## src/rtl/fetch_unit.sv

```systemverilog
// Instruction-fetch stage for the SimpleRisc core.
// Holds the PC, fetches 32-bit words over a req/ack handshake and presents a decoded
// valid/ready packet to decode. Accepts single-cycle redirects from execute.
// Optional: define FETCH_PERF_CNT_EN to add the perf_fetched / perf_stall counters.
module fetch_unit #(
  parameter int unsigned        ADDR_W   = 32,
  parameter logic [ADDR_W-1:0]  RESET_PC = '0
) (
  input  logic              clk,
  input  logic              reset,
  // Instruction memory
  output logic              imem_req,
  output logic [ADDR_W-1:0] imem_addr,
  input  logic              imem_ack,
  input  logic [31:0]       imem_data,
  // Redirect from execute
  input  logic              redirect,
  input  logic [ADDR_W-1:0] redirect_pc,
  // Packet to decode
  output logic              inst_valid,
  input  logic              inst_ready,
  output logic [ADDR_W-1:0] inst_pc,
  output logic [4:0]        opcode,
  output logic              i_bit,
  output logic [3:0]        rd,
  output logic [3:0]        rs1,
  output logic [3:0]        rs2,
  output logic [31:0]       immx,
`ifdef FETCH_PERF_CNT_EN
  output logic [31:0]       perf_fetched,
  output logic [31:0]       perf_stall,
`endif
  output logic [ADDR_W-1:0] branch_target
);

  typedef enum logic [1:0] {StFetch, StWait, StHold} state_e;

  state_e            state_q;
  logic [ADDR_W-1:0] pc_q;
  logic [ADDR_W-1:0] addr_q;
  logic [ADDR_W-1:0] inst_pc_q;
  logic [31:0]       inst_q;
  logic              req_q;
  logic              valid_q;
  logic              drop_q;

  logic [ADDR_W-1:0] redir_pc;
  logic [ADDR_W-1:0] pc_inc;
  logic [ADDR_W-1:0] br_off;
  logic              xfer;

  // Redirect targets are word aligned; the low two bits are cleared.
  assign redir_pc = redirect_pc & {{(ADDR_W-2){1'b1}}, 2'b00};
  assign pc_inc   = pc_q + {{(ADDR_W-3){1'b0}}, 3'd4};
  assign xfer     = valid_q && inst_ready;

  // Fetch FSM with registered handshake outputs; redirect takes priority everywhere.
  always_ff @(posedge clk or posedge reset) begin
    if (reset) begin
      state_q   <= StFetch;
      pc_q      <= RESET_PC;
      addr_q    <= RESET_PC;
      inst_pc_q <= RESET_PC;
      inst_q    <= '0;
      req_q     <= 1'b0;
      valid_q   <= 1'b0;
      drop_q    <= 1'b0;
    end else begin
      case (state_q)
        StFetch: begin
          if (redirect) begin
            pc_q <= redir_pc;
          end else begin
            addr_q  <= pc_q;
            req_q   <= 1'b1;
            state_q <= StWait;
          end
        end
        StWait: begin
          // The outstanding request completes at its original address even after a
          // redirect; its data is then dropped.
          if (redirect) begin
            pc_q <= redir_pc;
          end
          if (imem_ack) begin
            req_q <= 1'b0;
            if (redirect || drop_q) begin
              drop_q  <= 1'b0;
              state_q <= StFetch;
            end else begin
              inst_q    <= imem_data;
              inst_pc_q <= addr_q;
              valid_q   <= 1'b1;
              state_q   <= StHold;
            end
          end else if (redirect) begin
            drop_q <= 1'b1;
          end
        end
        StHold: begin
          if (redirect) begin
            pc_q    <= redir_pc;
            valid_q <= 1'b0;
            state_q <= StFetch;
          end else if (xfer) begin
            pc_q    <= pc_inc;
            valid_q <= 1'b0;
            state_q <= StFetch;
          end
        end
        default: begin
          req_q   <= 1'b0;
          valid_q <= 1'b0;
          state_q <= StFetch;
        end
      endcase
    end
  end

  // Field split and immediate extension straight from the instruction register.
  always_comb begin
    opcode = inst_q[31:27];
    i_bit  = inst_q[26];
    rd     = inst_q[25:22];
    rs1    = inst_q[21:18];
    rs2    = inst_q[17:14];
    unique case (inst_q[17:16])
      2'b01:   immx = {16'h0000, inst_q[15:0]};
      2'b10:   immx = {inst_q[15:0], 16'h0000};
      default: immx = {{16{inst_q[15]}}, inst_q[15:0]};
    endcase
  end

  // Branch offset is a signed word count; the sum wraps at ADDR_W bits.
  assign br_off        = {{(ADDR_W-27){inst_q[26]}}, inst_q[26:0]} << 2;
  assign branch_target = inst_pc_q + br_off;

  assign imem_req   = req_q;
  assign imem_addr  = addr_q;
  assign inst_valid = valid_q;
  assign inst_pc    = inst_pc_q;

`ifdef FETCH_PERF_CNT_EN
  logic [31:0] fetched_q;
  logic [31:0] stall_q;
  logic        stall;

  assign stall = (state_q == StWait) || ((state_q == StHold) && !inst_ready);

  // Saturating event counters.
  always_ff @(posedge clk or posedge reset) begin
    if (reset) begin
      fetched_q <= '0;
      stall_q   <= '0;
    end else begin
      if (xfer && (fetched_q != 32'hFFFF_FFFF)) begin
        fetched_q <= fetched_q + 32'd1;
      end
      if (stall && (stall_q != 32'hFFFF_FFFF)) begin
        stall_q <= stall_q + 32'd1;
      end
    end
  end

  assign perf_fetched = fetched_q;
  assign perf_stall   = stall_q;
`endif

endmodule
```

## config.mk

```make
export PLATFORM = ihp-sg13g2
export DESIGN_NAME = fetch_unit
export DESIGN_NICKNAME = d
export VERILOG_FILES = /design/src/rtl/fetch_unit.sv
export SDC_FILE = /design/constraint.sdc
export NUM_CORES = 1
export LEC_CHECK = 0
export BUFFER_PORTS_ARGS = -buffer_cell sg13g2_buf_4
export CORE_MARGIN = 20
export CORE_UTILIZATION = 35
export DETAILED_ROUTE_END_ITERATION = 16
export GPL_TIMING_DRIVEN = 0
export HOLD_SLACK_MARGIN = 0.03
export MAX_ROUTING_LAYER = Metal4
export SLEW_MARGIN = 15
export SYNTH_ARGS = -nofsm -noshare
export SYNTH_HDL_FRONTEND = slang
export SYNTH_SLANG_ARGS = --single-unit
export TNS_END_PERCENT = 100
```

## constraint.sdc

```tcl
create_clock -name clk -period 2.7 [get_ports clk]
set_input_delay 0.135 -clock clk [delete_from_list [all_inputs] [get_ports clk]]
set_output_delay 0.135 -clock clk [all_outputs]
set_load 0.01 [all_outputs]
```

==> Word-level counts from Yosys, hierarchy flattened <==
Cells that the tools add are included.
{ "totals": {"regBits": 133, "out_inout_bits": 148, "wordCells": 59} }
{ "classes": {"addsub": 2, "eq_ne": 10, "mux": 22, "n_bitwise": 4, "reduce_logical": 13} }
{ "ops": {"columns": ["operator", "count"], "rows": [
  ["case mux 32 bit (2 select lines)", 2],
  ["2-to-1 mux 32 bit", 3],
  ["adder 32 x 3 -> 32 bit (second input constant)", 1],
  ["adder 32 bit", 1],
  ["AND reduction 3 bit", 5],
  ["2-to-1 mux 2 bit", 5],
  ["2-to-1 mux 1 bit", 9],
  ["!= test 2 bit (second input constant)", 3],
  ["case mux 1 bit (3 select lines)", 2],
  ["case mux 2 bit (3 select lines)", 1],
  ["equality test 2 x 1 -> 1 bit (second input constant)", 2],
  ["equality test 2 bit (second input constant)", 2],
  ["!= test 2 x 1 -> 1 bit (second input constant)", 2],
  ["inverter 1 bit", 4],
  ["AND reduction 4 bit", 1],
  ["nonzero test 2 bit", 2],
  ["!= test 3 bit (second input constant)", 1],
  ["zero test 2 bit", 1],
  ["AND reduction 2 bit", 1],
  ["OR reduction 2 bit", 1],
  ["logical AND 1 bit", 1],
  ["logical OR 1 bit", 1]
]} }

==> Logic depth before layout (Yosys ltp) <==
Gate-level depths: netlist (run 1).
{ "depth": {"ltp_word": 4, "ltp_mapped": 15, "mapped_depth_nobuf": 12} }

==> Worst setup path before layout (run 1) <==
OpenSTA, ideal clock, no wires.
{ "synth_timing": {"path_type": "flip-flop to output port", "startpoint": "register inst_pc_q[7] (netlist: inst_pc[7])", "endpoint": "output port branch_target[29]", "t_arrival_ps": 1863, "t_required_ps": 2565, "path_slack_ps": 702, "path_stages_with_launch": 16, "cell_sequence": "dfrbpq_1 -> buf_2 -> xnor2_1 -> nor3_1 -> and2_1 -> a221oi_1 -> o21ai_1 -> a21oi_1 -> or4_1 -> buf_1 -> o21ai_1 -> nand4_1 -> o21ai_1 -> buf_1 -> mux2_1 -> xnor2_1"} }
{ "synth_via": {"elab_chain_len": 1} }
{ "synth_rtl": {"columns": ["item", "line", "rtl"], "rows": [
  ["start: declaration", "41", "logic [ADDR_W-1:0] inst_pc_q;"],
  ["start signal: assignment", "92", "inst_pc_q <= addr_q;"],
  ["adder 32 bit", "136", "assign branch_target = inst_pc_q + br_off;"],
  ["end: declaration", "33", "output logic [ADDR_W-1:0] branch_target"]
]} }
Every way passes these cells.

==> Final worst setup path (run 1) <==
{ "layout_timing": {"startpoint": "register inst_q[9]", "endpoint": "output port branch_target[30]"} }
{ "layout_via": {"elab_chain_len": 1} }
{ "layout_rtl": {"columns": ["item", "line", "rtl"], "rows": [
  ["start: declaration", "42", "logic [31:0] inst_q;"],
  ["start signal: assignment", "91", "inst_q <= imem_data;"],
  ["adder 32 bit", "136", null]
]} }
Every way passes these cells.

==> results of run 1 <==
==> power groups by stage <==
stage | Sequential, W | Combinational, W | Clock, W
6_report | 0.00421 | 0.00565 | 0.00248
5_1_grt | 0.00432 | 0.00612 | 0.00260
4_1_cts | 0.00419 | 0.00565 | 0.00249
3_5_place_dp | 0.00417 | 0.00557 | 0
3_3_place_gp | 0.00418 | 0.00549 | 0
2_1_floorplan | 0.00409 | 0.00274 | 0
==> layout make-up <==
cell class	instances	area [µm²]
fillers	2000	17400
flip-flops and latches	127	6240
multi-input cells	537	6090
repair buffers	340	4560
clock buffers	49	1500
plain buffers	84	679
inverters	30	163
tie cells	6	43.5
clock inverters	1	5.44
==> flip-flops by register name (all words and copies together) (netlist names) <==
register,count
inst_q,32
pc_q,30
inst_valid,1
drop_q,1
imem_addr,30
imem_req,1
state_q,2
inst_pc,30
==> timing repair <==
action                     4_1_cts  5_1_grt
gates cloned                     0        0
setup buffers                    4       11
pin swaps                        4        8
gates resized for setup          2       14
setup endpoints to repair        6        7
hold buffers                    64        0
hold endpoints to repair        66        0
==> cells in the mapped netlist, drive strengths merged, types with 2 or more instances <==
cell	number
a21o	26
a21oi	48
a221oi	8
a22oi	19
and2	27
and4	3
buf	93
dfrbpq	127
inv	30
mux2	89
nand2	49
nand2b	13
nand3	16
nand3b	2
nand4	11
nor2	47
nor2b	7
nor3	18
nor4	2
o21ai	78
or2	13
or3	5
xnor2	30
xor2	24
==> worst max-delay path by stage <==
stage,slack (ns),from,endpoint,cells past startpoint
floorplan,0.18,reset,drop_q$_DFFE_PP0P_,1
global placement,-0.89,reset,inst_valid$_DFFE_PP0P_,2
detailed placement,0.23,inst_q[10]$_DFFE_PP0P_,branch_target[30],16
CTS,0.009,inst_q[1]$_DFFE_PP0P_,branch_target[30],16
global route,-0.15,inst_q[1]$_DFFE_PP0P_,branch_target[30],16
finish,0.12,inst_q[9]$_DFFE_PP0P_,branch_target[30],15
==> per-layer routing <==
metal | vias to the layer above | track usage, %
Metal5 | - | -
Metal4 | 0 | 0.152
Metal3 | 141 | 13.9
Metal2 | 3143 | 21.1
Metal1 | 3547 | -
==> per-stage QoR <==
| stage | setup TNS [ns] | area (µm²) | setup WS, ns | power, W | util (%) |
|---|---|---|---|---|---|
| final | 0 | 19300 | 0.120 | 0.0123 | 52.6 |
| after global routing | -0.620 | 19300 | -0.152 | 0.0130 | 52.6 |
| after CTS | 0 | 19200 | 0.00869 | 0.0123 | 52.3 |
| after detailed placement | 0 | 16600 | 0.231 | 0.00974 | 45.4 |
| after global placement | -106.12 | 16200 | -0.887 | 0.00967 | 44.3 |
| after floorplan | 0 | 13200 | 0.185 | 0.00683 | - |
==> worst max-delay path: stages, from the launching register on <==
cell	delay [ns]
dfrbpq_1	0.25
a22oi_1	0.08
or3_1	0.14
o21ai_1	0.08
a221oi_1	0.12
o21ai_1	0.13
buf_2	0.13
a21oi_2	0.06
or4_1	0.27
o21ai_1	0.09
nand4_1	0.15
o21ai_1	0.07
buf_2	0.13
mux2_1	0.18
xnor2_1	0.09
buf_4	0.12
==> cell families after synthesis <==
kind of cell | after synthesis | share of synthesized area (%)
compound gates | 179 | 13.6
xor+xnor | 54 | 5.94
buf+inv | 123 | 6.75
flops | 127 | 47.1
mux | 89 | 12.2
other cells | 1 | 0.0550
simple gates | 215 | 14.3
==> impl_metrics.tcl, run 1 <==
set metrics [dict create \
    power_switching_share_pct 30.8 \
    setup-violations-final 0 \
    start_point_of_the_worst_min_delay_path "redirect" \
    topRoutingLayerUsed "Metal4" \
    metal4_wirelength_um 815 \
    die_w_um 234 \
    final_common_cell "buf_4" \
    detailroute.wirelength.metal3_um 16500 \
    syn-cell-area_um2 13200 \
    grt_max_degree 17 \
    ys_seq_area_share_pct 47.1 \
    buffers_added_on_ports 207 \
    clkTransAtPathRegs_ns 0.02 \
    share_clk_of_total_power_pct 20.1 \
    timing.max_cap.violations 0 \
    postSynthRegisterBits 127 \
    timing.final.crit_period_ns 2.58 \
    gr-total-overflow 0 \
    vdd.ir_drop.worst_uv 15900 \
    route.antenna.remaining_nets 0 \
    unrepaired_setup_endpoints_after_global_routing "yes" \
    fmax_mhz 388 \
    syn_area_per_cell_um2 16.7 \
    route.detailed.wl_per_inst_um 30.7 \
    layout-drive-gt1-share_pct 24.1 \
    grt_pass1_wl_um 52700 \
    numCtsBuffers 49 \
    initial_utilization_pct 36.0 \
    place.detailed.hpwl_um 28400 \
    netlist.top_cell.by_area "dfrbpq_1" \
    drt-vias-per-instance 5.82 \
    area.growth.synth_to_final_pct 46.1 \
    critical_path.reg2reg.endpoint "pc_q[31]$_DFFE_PP0P_" \
    gr-usage-all-layers_pct 11.9 \
    detail_route.iter0.violations 370 \
    firstDrtPassIters 4 \
    gp_congestion 0.697 \
    clk-insertion-delay-late_ns 0.38 \
    num_antenna_cells 0 \
    final_hold_viol_count 0 \
    cts.sink_count 127 \
    grt_antenna_before_repair 0 \
    number_of_warnings_issued_by_yosys 1 \
    comb_power_share_pct 45.8 \
    post-place-cells 1054 \
    internal_power_of_the_cells_w 0.00854 \
    wl_metal2_um 18700 \
    power.sequential.fraction_pct 34.1 \
    r2r_slack_ns 0.48 \
    hold_path_class "in2reg" \
    post-synth-top-area-fraction_pct 47.1 \
    fin_worst_skew_ns 0.0146 \
    wl_um 36000 \
    clockRootBuffer "buf_8" \
    synthTopCellsByArea "dfrbpq_1 47%, mux2_1 12%, o21ai_1 5.4%" \
    leak_pwr_nw 1260 \
    worstMarginPinSlew_ns 0.324 \
    core_area_um2 36700 \
    timing.critical_path.from_type "flip-flop" \
    powerDensity_nw_per_um2 640 \
    dieHeight_um 234 \
    via_count_of_the_first_global_routing_pass 7054 \
    tritoncts "built" \
    pins_over_their_fanout_limit 1 \
    taps 0 \
    fp-row-count 50 \
    outcome "finished, violations left" \
    netlist-cell-type-count 32 \
    crit_required_ns 2.57 \
    worstSetupPathType "reg2out" \
    holdPathStages 4 \
    die_area_um2 54800 \
    power.switching_w 0.00380 \
    violated_checks "max-fanout violations" \
    yosys_most_used_dff "dfrbpq_1" \
    htree_num_levels 5 \
    fin_hold_ws_ns 0.140 \
    postSynthCellCount 788 \
    ioPinCount 217 \
    final_non_filler_cell_total 1174 \
    routed-via-count 6831 \
    post-route-drc-count 0 \
    worstHoldEndpoint "drop_q$_DFFE_PP0P_" \
    timing.rr.start "pc_q[2]$_DFFE_PP0P_" \
    slew_headroom_pct 87.1 \
    cp-end-kind "output pin" \
    worst-endpoint-arrival_ns 2.45 \
    timing.final.max_slew_violations 0 \
    timing.reg2reg.worst_path_depth 14 \
    finish.net_count 1244 \
    cts_max_path_buffers 3 \
    crit_path_max_fanout 6 \
    most_frequent_cells_in_the_layout "207 x buf_4, 144 x buf_1, 117 x dfrbpq_1" \
    fin_crit_sh_pct 95.6 \
]
Note: power is estimated with default switching activity, not from simulation.
==> run 2: changes to the inputs <==
==> constraint.sdc (replaced) <==
create_clock -name clk -period 2.7 [get_ports clk]
set_input_delay 0.135 -clock clk [delete_from_list [all_inputs] [get_ports clk]]
set_output_delay 0.135 -clock clk [all_outputs]
set_load 0.05 [all_outputs]
==> impl_metrics.tcl, run 2 (synthesis results as in run 1) <==
set metrics [dict create \
    fp-row-count 50 \
    unrepaired_setup_endpoints_after_global_routing "yes" \
    taps 0 \
    grt_max_degree 17 \
    post-route-drc-count 0 \
    clockRootBuffer "buf_8" \
    place.detailed.hpwl_um 28400 \
    largest-register "inst_q" \
    clkTransAtPathRegs_ns 0.03 \
    worst-endpoint-arrival_ns 2.43 \
    outcome "finished, violations left" \
    crit_required_ns 2.57 \
    gp_congestion 0.697 \
    buffers_added_on_ports 207 \
    fmax_mhz 390 \
    timing.rr.start "pc_q[2]$_DFFE_PP0P_" \
    timing.critical_path.cells "buf_8 > a22oi_1 > or3_1 > nand3b_1 > a221oi_1 > o21ai_1 > buf_2 > a21oi_2 > or4_1 > o21ai_1 > nand4_1 > o21ai_1 > buf_2 > mux2_1 > xnor2_1 > buf_8" \
    firstDrtPassIters 4 \
    final_setup_slack_of_the_worst_path_ns 0.133 \
    grt_pass1_wl_um 52800 \
    pins_over_their_fanout_limit 1 \
    die_area_um2 54800 \
    timing.reg2reg.worst_path_depth 14 \
    slew_headroom_pct 87.0 \
    timing.critical_path.from_type "flip-flop" \
    route.detailed.wl_per_inst_um 30.7 \
    via_count_of_the_first_global_routing_pass 7062 \
    crit_path_max_fanout 5 \
    initial_utilization_pct 36.0 \
    final_hold_viol_count 0 \
    worstSetupPathType "reg2out" \
    htree_num_levels 5 \
    library_cell_contributing_the_largest_single_delay_on_the_critical_path "or4_1" \
    routed-via-count 6808 \
    area.growth.synth_to_final_pct 46.3 \
    num_antenna_cells 0 \
    wl_um 36000 \
    setup-violations-final 0 \
    place_ws_ns 0.197 \
    final_common_cell "buf_4" \
    crit_path_max_incr_delay_ns 0.23 \
    grt_antenna_before_repair 0 \
    layout-drive-gt1-share_pct 24.2 \
    die_w_um 234 \
    crit_end "branch_target[30]" \
    timing.max_cap.violations 0 \
    finish.net_count 1242 \
    core_area_um2 36700 \
    dieHeight_um 234 \
    numCtsBuffers 49 \
    fin_worst_skew_ns 0.0145 \
    critical_path.reg2reg.endpoint "pc_q[31]$_DFFE_PP0P_" \
    violated_checks "max-fanout violations" \
    timing.critical_path.from "inst_q[1]$_DFFE_PP0P_" \
    detail_route.iter0.violations 392 \
    r2r_slack_ns 0.48 \
    cts_max_path_buffers 3 \
    drt-vias-per-instance 5.81 \
    cp-end-kind "output pin" \
    most_frequent_cells_in_the_layout "203 x buf_4, 142 x buf_1, 117 x dfrbpq_1" \
    tritoncts "built" \
    cts.sink_count 127 \
    timing.final.crit_period_ns 2.57 \
    gr-usage-all-layers_pct 11.9 \
    worstMarginPinSlew_ns 0.325 \
    clk-insertion-delay-late_ns 0.38 \
    gr-total-overflow 0 \
    fin_crit_sh_pct 95.1 \
    hold_path_class "in2reg" \
    timing.final.max_slew_violations 0 \
    route.antenna.remaining_nets 0 \
    ioPinCount 217 \
    largest_register_ffs 32 \
    path_common_cell "o21ai_1" \
]
## run 2: final cells by class
cell class                      count  area [µm²]
Fill cell                        1996       17300
Sequential cell                   127        6240
Multi-Input combinational cell    537        6100
Timing Repair Buffer              338        4580
Clock buffer                       49        1500
Buffer                             84         679
Inverter                           30         163
Tie cell                            6        43.5
Clock inverter                      1        5.44
## run 2: metal layers
metal	global-route usage [%]	vias to the layer above	routed length (µm)
Metal1	-	3545	-
Metal2	21.1	3125	18600
Metal3	13.9	138	16500
Metal4	0.152	0	874
Metal5	-	-	0
## run 2: worst max-delay path: cells and delay by family (launching register included)
| kind | cells | cell delay (ns) |
|---|---|---|
| DFF | 1 | 0.19 |
| AOI/OAI and AO/OA | 6 | 0.50 |
| muxes | 1 | 0.18 |
| and+or+nand+nor | 4 | 0.64 |
| buffers and inverters | 4 | 0.45 |
| xor gates and xnor gates | 1 | 0.12 |
## run 2: worst min-delay path by stage
stage	start	endpoint	cells after the start
global placement	drop_q$_DFFE_PP0P_	drop_q$_DFFE_PP0P_	2
detailed placement	drop_q$_DFFE_PP0P_	drop_q$_DFFE_PP0P_	2
global route	redirect	drop_q$_DFFE_PP0P_	4
finish	redirect	drop_q$_DFFE_PP0P_	4
floorplan	imem_ack	drop_q$_DFFE_PP0P_	1
CTS	redirect	drop_q$_DFFE_PP0P_	4
## run 2: what timing repair did
| item | CTS | global route |
|---|---|---|
| hold buffers | 64 | 0 |
| endpoints found under the setup margin | 7 | 8 |
| gates resized for setup | 3 | 18 |
| endpoints found under the hold margin | 66 | 0 |
| setup buffers | 5 | 13 |
| pin swaps | 5 | 9 |
## run 2: through the flow
stage | instances | setup TNS (ns) | area, µm² | util (%) | hold WS, ns
2_1_floorplan | 793 | 0 | 13200 | - | 0.207
3_3_place_gp | 1000 | -106.12 | 16200 | 44.3 | 0.270
3_5_place_dp | 1054 | 0 | 16600 | 45.4 | 0.279
4_1_cts | 1167 | 0 | 19200 | 52.4 | 0.114
5_1_grt | 1172 | -0.603 | 19300 | 52.7 | 0.122
6_report | 1172 | 0 | 19300 | 52.7 | 0.141
Power of run 2 is not shown: default switching activity piles up to over one toggle a cycle in this logic, so the estimate is an artifact.
==> run 3: changes to the inputs <==
--- a/config.mk
+++ b/config.mk
@@ -6,6 +6,7 @@
 export NUM_CORES = 1
 export LEC_CHECK = 0
 export BUFFER_PORTS_ARGS = -buffer_cell sg13g2_buf_4
+export CAP_MARGIN = 20
 export CORE_MARGIN = 20
 export CORE_UTILIZATION = 35
 export DETAILED_ROUTE_END_ITERATION = 16
==> constraint.sdc (replaced) <==
create_clock -name clk -period 2.5 [get_ports clk]
set_input_delay 0.125 -clock clk [delete_from_list [all_inputs] [get_ports clk]]
set_output_delay 0.125 -clock clk [all_outputs]
set_load 0.05 [all_outputs]
==> impl_metrics.tcl, run 3 (synthesis results as in run 1) <==
set metrics [dict create \
    outcome "finished, violations left" \
    violated_checks "max-fanout violations, negative setup slack" \
    tritoncts "built" \
    timing.max_cap.violations 0 \
    worstSetupPathType "reg2out" \
    gr-usage-all-layers_pct 12.2 \
    firstDrtPassIters 4 \
    route.detailed.wl_per_inst_um 30.6 \
    final.setup.tns_ns -0.195 \
    library_cell_contributing_the_largest_single_delay_on_the_critical_path "or4_1" \
    ioPinCount 217 \
    detailroute.wirelength.metal3_um 16700 \
    crit_path_max_incr_delay_ns 0.27 \
    timing.final.max_slew_violations 0 \
    postLayoutCoreUtil_pct 53.6 \
    fin_crit_sh_pct 103 \
    wl_metal2_um 19200 \
    final_setup_slack_of_the_worst_path_ns -0.0742 \
    timing.critical_path.from_type "flip-flop" \
    cts_max_path_buffers 3 \
    place.detailed.hpwl_um 28400 \
    pins_over_their_fanout_limit 1 \
    initial_utilization_pct 36.0 \
    finish.net_count 1278 \
    worstMarginPinSlew_ns 0.325 \
    post-route-drc-count 0 \
    num_antenna_cells 0 \
    clockRootBuffer "buf_8" \
    cp-end-kind "output pin" \
    clk-insertion-delay-late_ns 0.37 \
    detail_route.iter0.violations 418 \
    dieHeight_um 234 \
    clkTransAtPathRegs_ns 0.02 \
    largest-register "inst_q" \
    unrepaired_setup_endpoints_after_global_routing "yes" \
    timing.critical_path.cells "xnor2_1 > nor3_2 > and2_1 > a221oi_1 > o21ai_1 > buf_2 > a21oi_2 > or4_1 > o21ai_1 > nand4_1 > o21ai_1 > buf_2 > mux2_1 > xnor2_1 > buf_8" \
    metal4_wirelength_um 1100 \
    gp_congestion 0.695 \
    fmax_mhz 388 \
    numCtsBuffers 49 \
    area.growth.synth_to_final_pct 48.8 \
    cts.sink_count 127 \
    final_common_cell "buf_4" \
    htree_num_levels 5 \
    route.antenna.remaining_nets 0 \
    wl_um 37000 \
    hold_path_class "in2reg" \
    path_common_cell "o21ai_1" \
    slew_headroom_pct 87.0 \
    layout-drive-gt1-share_pct 25.2 \
    most_frequent_cells_in_the_layout "202 x buf_4, 168 x buf_1, 109 x dfrbpq_1" \
    setup-violations-final 4 \
    final_hold_viol_count 0 \
    buffers_added_on_ports 207 \
    fin_worst_skew_ns 0.00693 \
    timing.final.crit_period_ns 2.57 \
    via_count_of_the_first_global_routing_pass 7347 \
    die_w_um 234 \
    grt_antenna_before_repair 0 \
    taps 0 \
    crit_required_ns 2.38 \
    gr-total-overflow 0 \
    grt_pass1_wl_um 54700 \
    worst-endpoint-arrival_ns 2.45 \
    core_area_um2 36700 \
    routed-via-count 7068 \
    fp-row-count 50 \
    largest_register_ffs 32 \
    die_area_um2 54800 \
    drt-vias-per-instance 5.85 \
    grt_max_degree 17 \
    crit_path_max_fanout 5 \
]
run 3: final timing paths:
kind / from / endpoint / slack, ns / depth (start not counted)
max: inst_q[5]$_DFFE_PP0P_ / branch_target[31] / -0.07 / 15
min: redirect / drop_q$_DFFE_PP0P_ / 0.13 / 4
max reg2reg: pc_q[2]$_DFFE_PP0P_ / pc_q[31]$_DFFE_PP0P_ / 0.19 / 14
min reg2reg: pc_q[6]$_DFFE_PP0P_ / pc_q[6]$_DFFE_PP0P_ / 0.30 / 2
max in group asynchronous: reset / pc_q[9]$_DFFE_PP0P_ / 1.71 / 6
min in group asynchronous: reset / inst_q[16]$_DFFE_PP0P_ / 0.35 / 4
run 3: critical path, delay by kind of cell (launching register included):
family                    cells  cell delay (ns)
AOI/OAI and AO/OA             5             0.40
xor gates and xnor gates      2             0.26
buffers and inverters         3             0.36
DFF                           1             0.20
muxes                         1             0.18
and+or+nand+nor               4             0.68
run 3: per-layer routing:
| metal | vias to the layer above | track usage (%) | share of wire, % |
|---|---|---|---|
| Metal1 | 3626 | - | - |
| Metal2 | 3248 | 21.8 | 52 |
| Metal3 | 194 | 14.2 | 45 |
| Metal4 | 0 | 0.152 | 3.0 |
| Metal5 | - | - | 0 |
run 3: final cells by class:
class	instances	area [µm²]
clock buffer	49	1500
buffer	81	630
timing repair buffer	377	4920
tie	6	43.5
clock inverter	1	5.44
fill	1999	17000
multi-input combinational	537	6110
inverter	30	165
sequential	127	6250
run 3: through the flow:
step / setup WS [ns] / cells / hold WS (ns) / area, µm²
2_1_floorplan: 0.128 / 793 / 0.197 / 13200
3_3_place_gp: 0.00932 / 1000 / 0.271 / 16200
3_5_place_dp: -0.00420 / 1055 / 0.291 / 16600
4_1_cts: -0.128 / 1199 / 0.117 / 19500
5_1_grt: -0.296 / 1208 / 0.143 / 19600
6_report: -0.0742 / 1208 / 0.133 / 19600
run 3: repair_timing:
item,4_1_cts,5_1_grt
hold buffers,65,0
resized for setup,24,23
setup endpoints to repair,12,14
setup buffers,38,20
endpoints found under the hold margin,66,0
pin swaps,11,20
Power of run 3 is left out for the same reason.
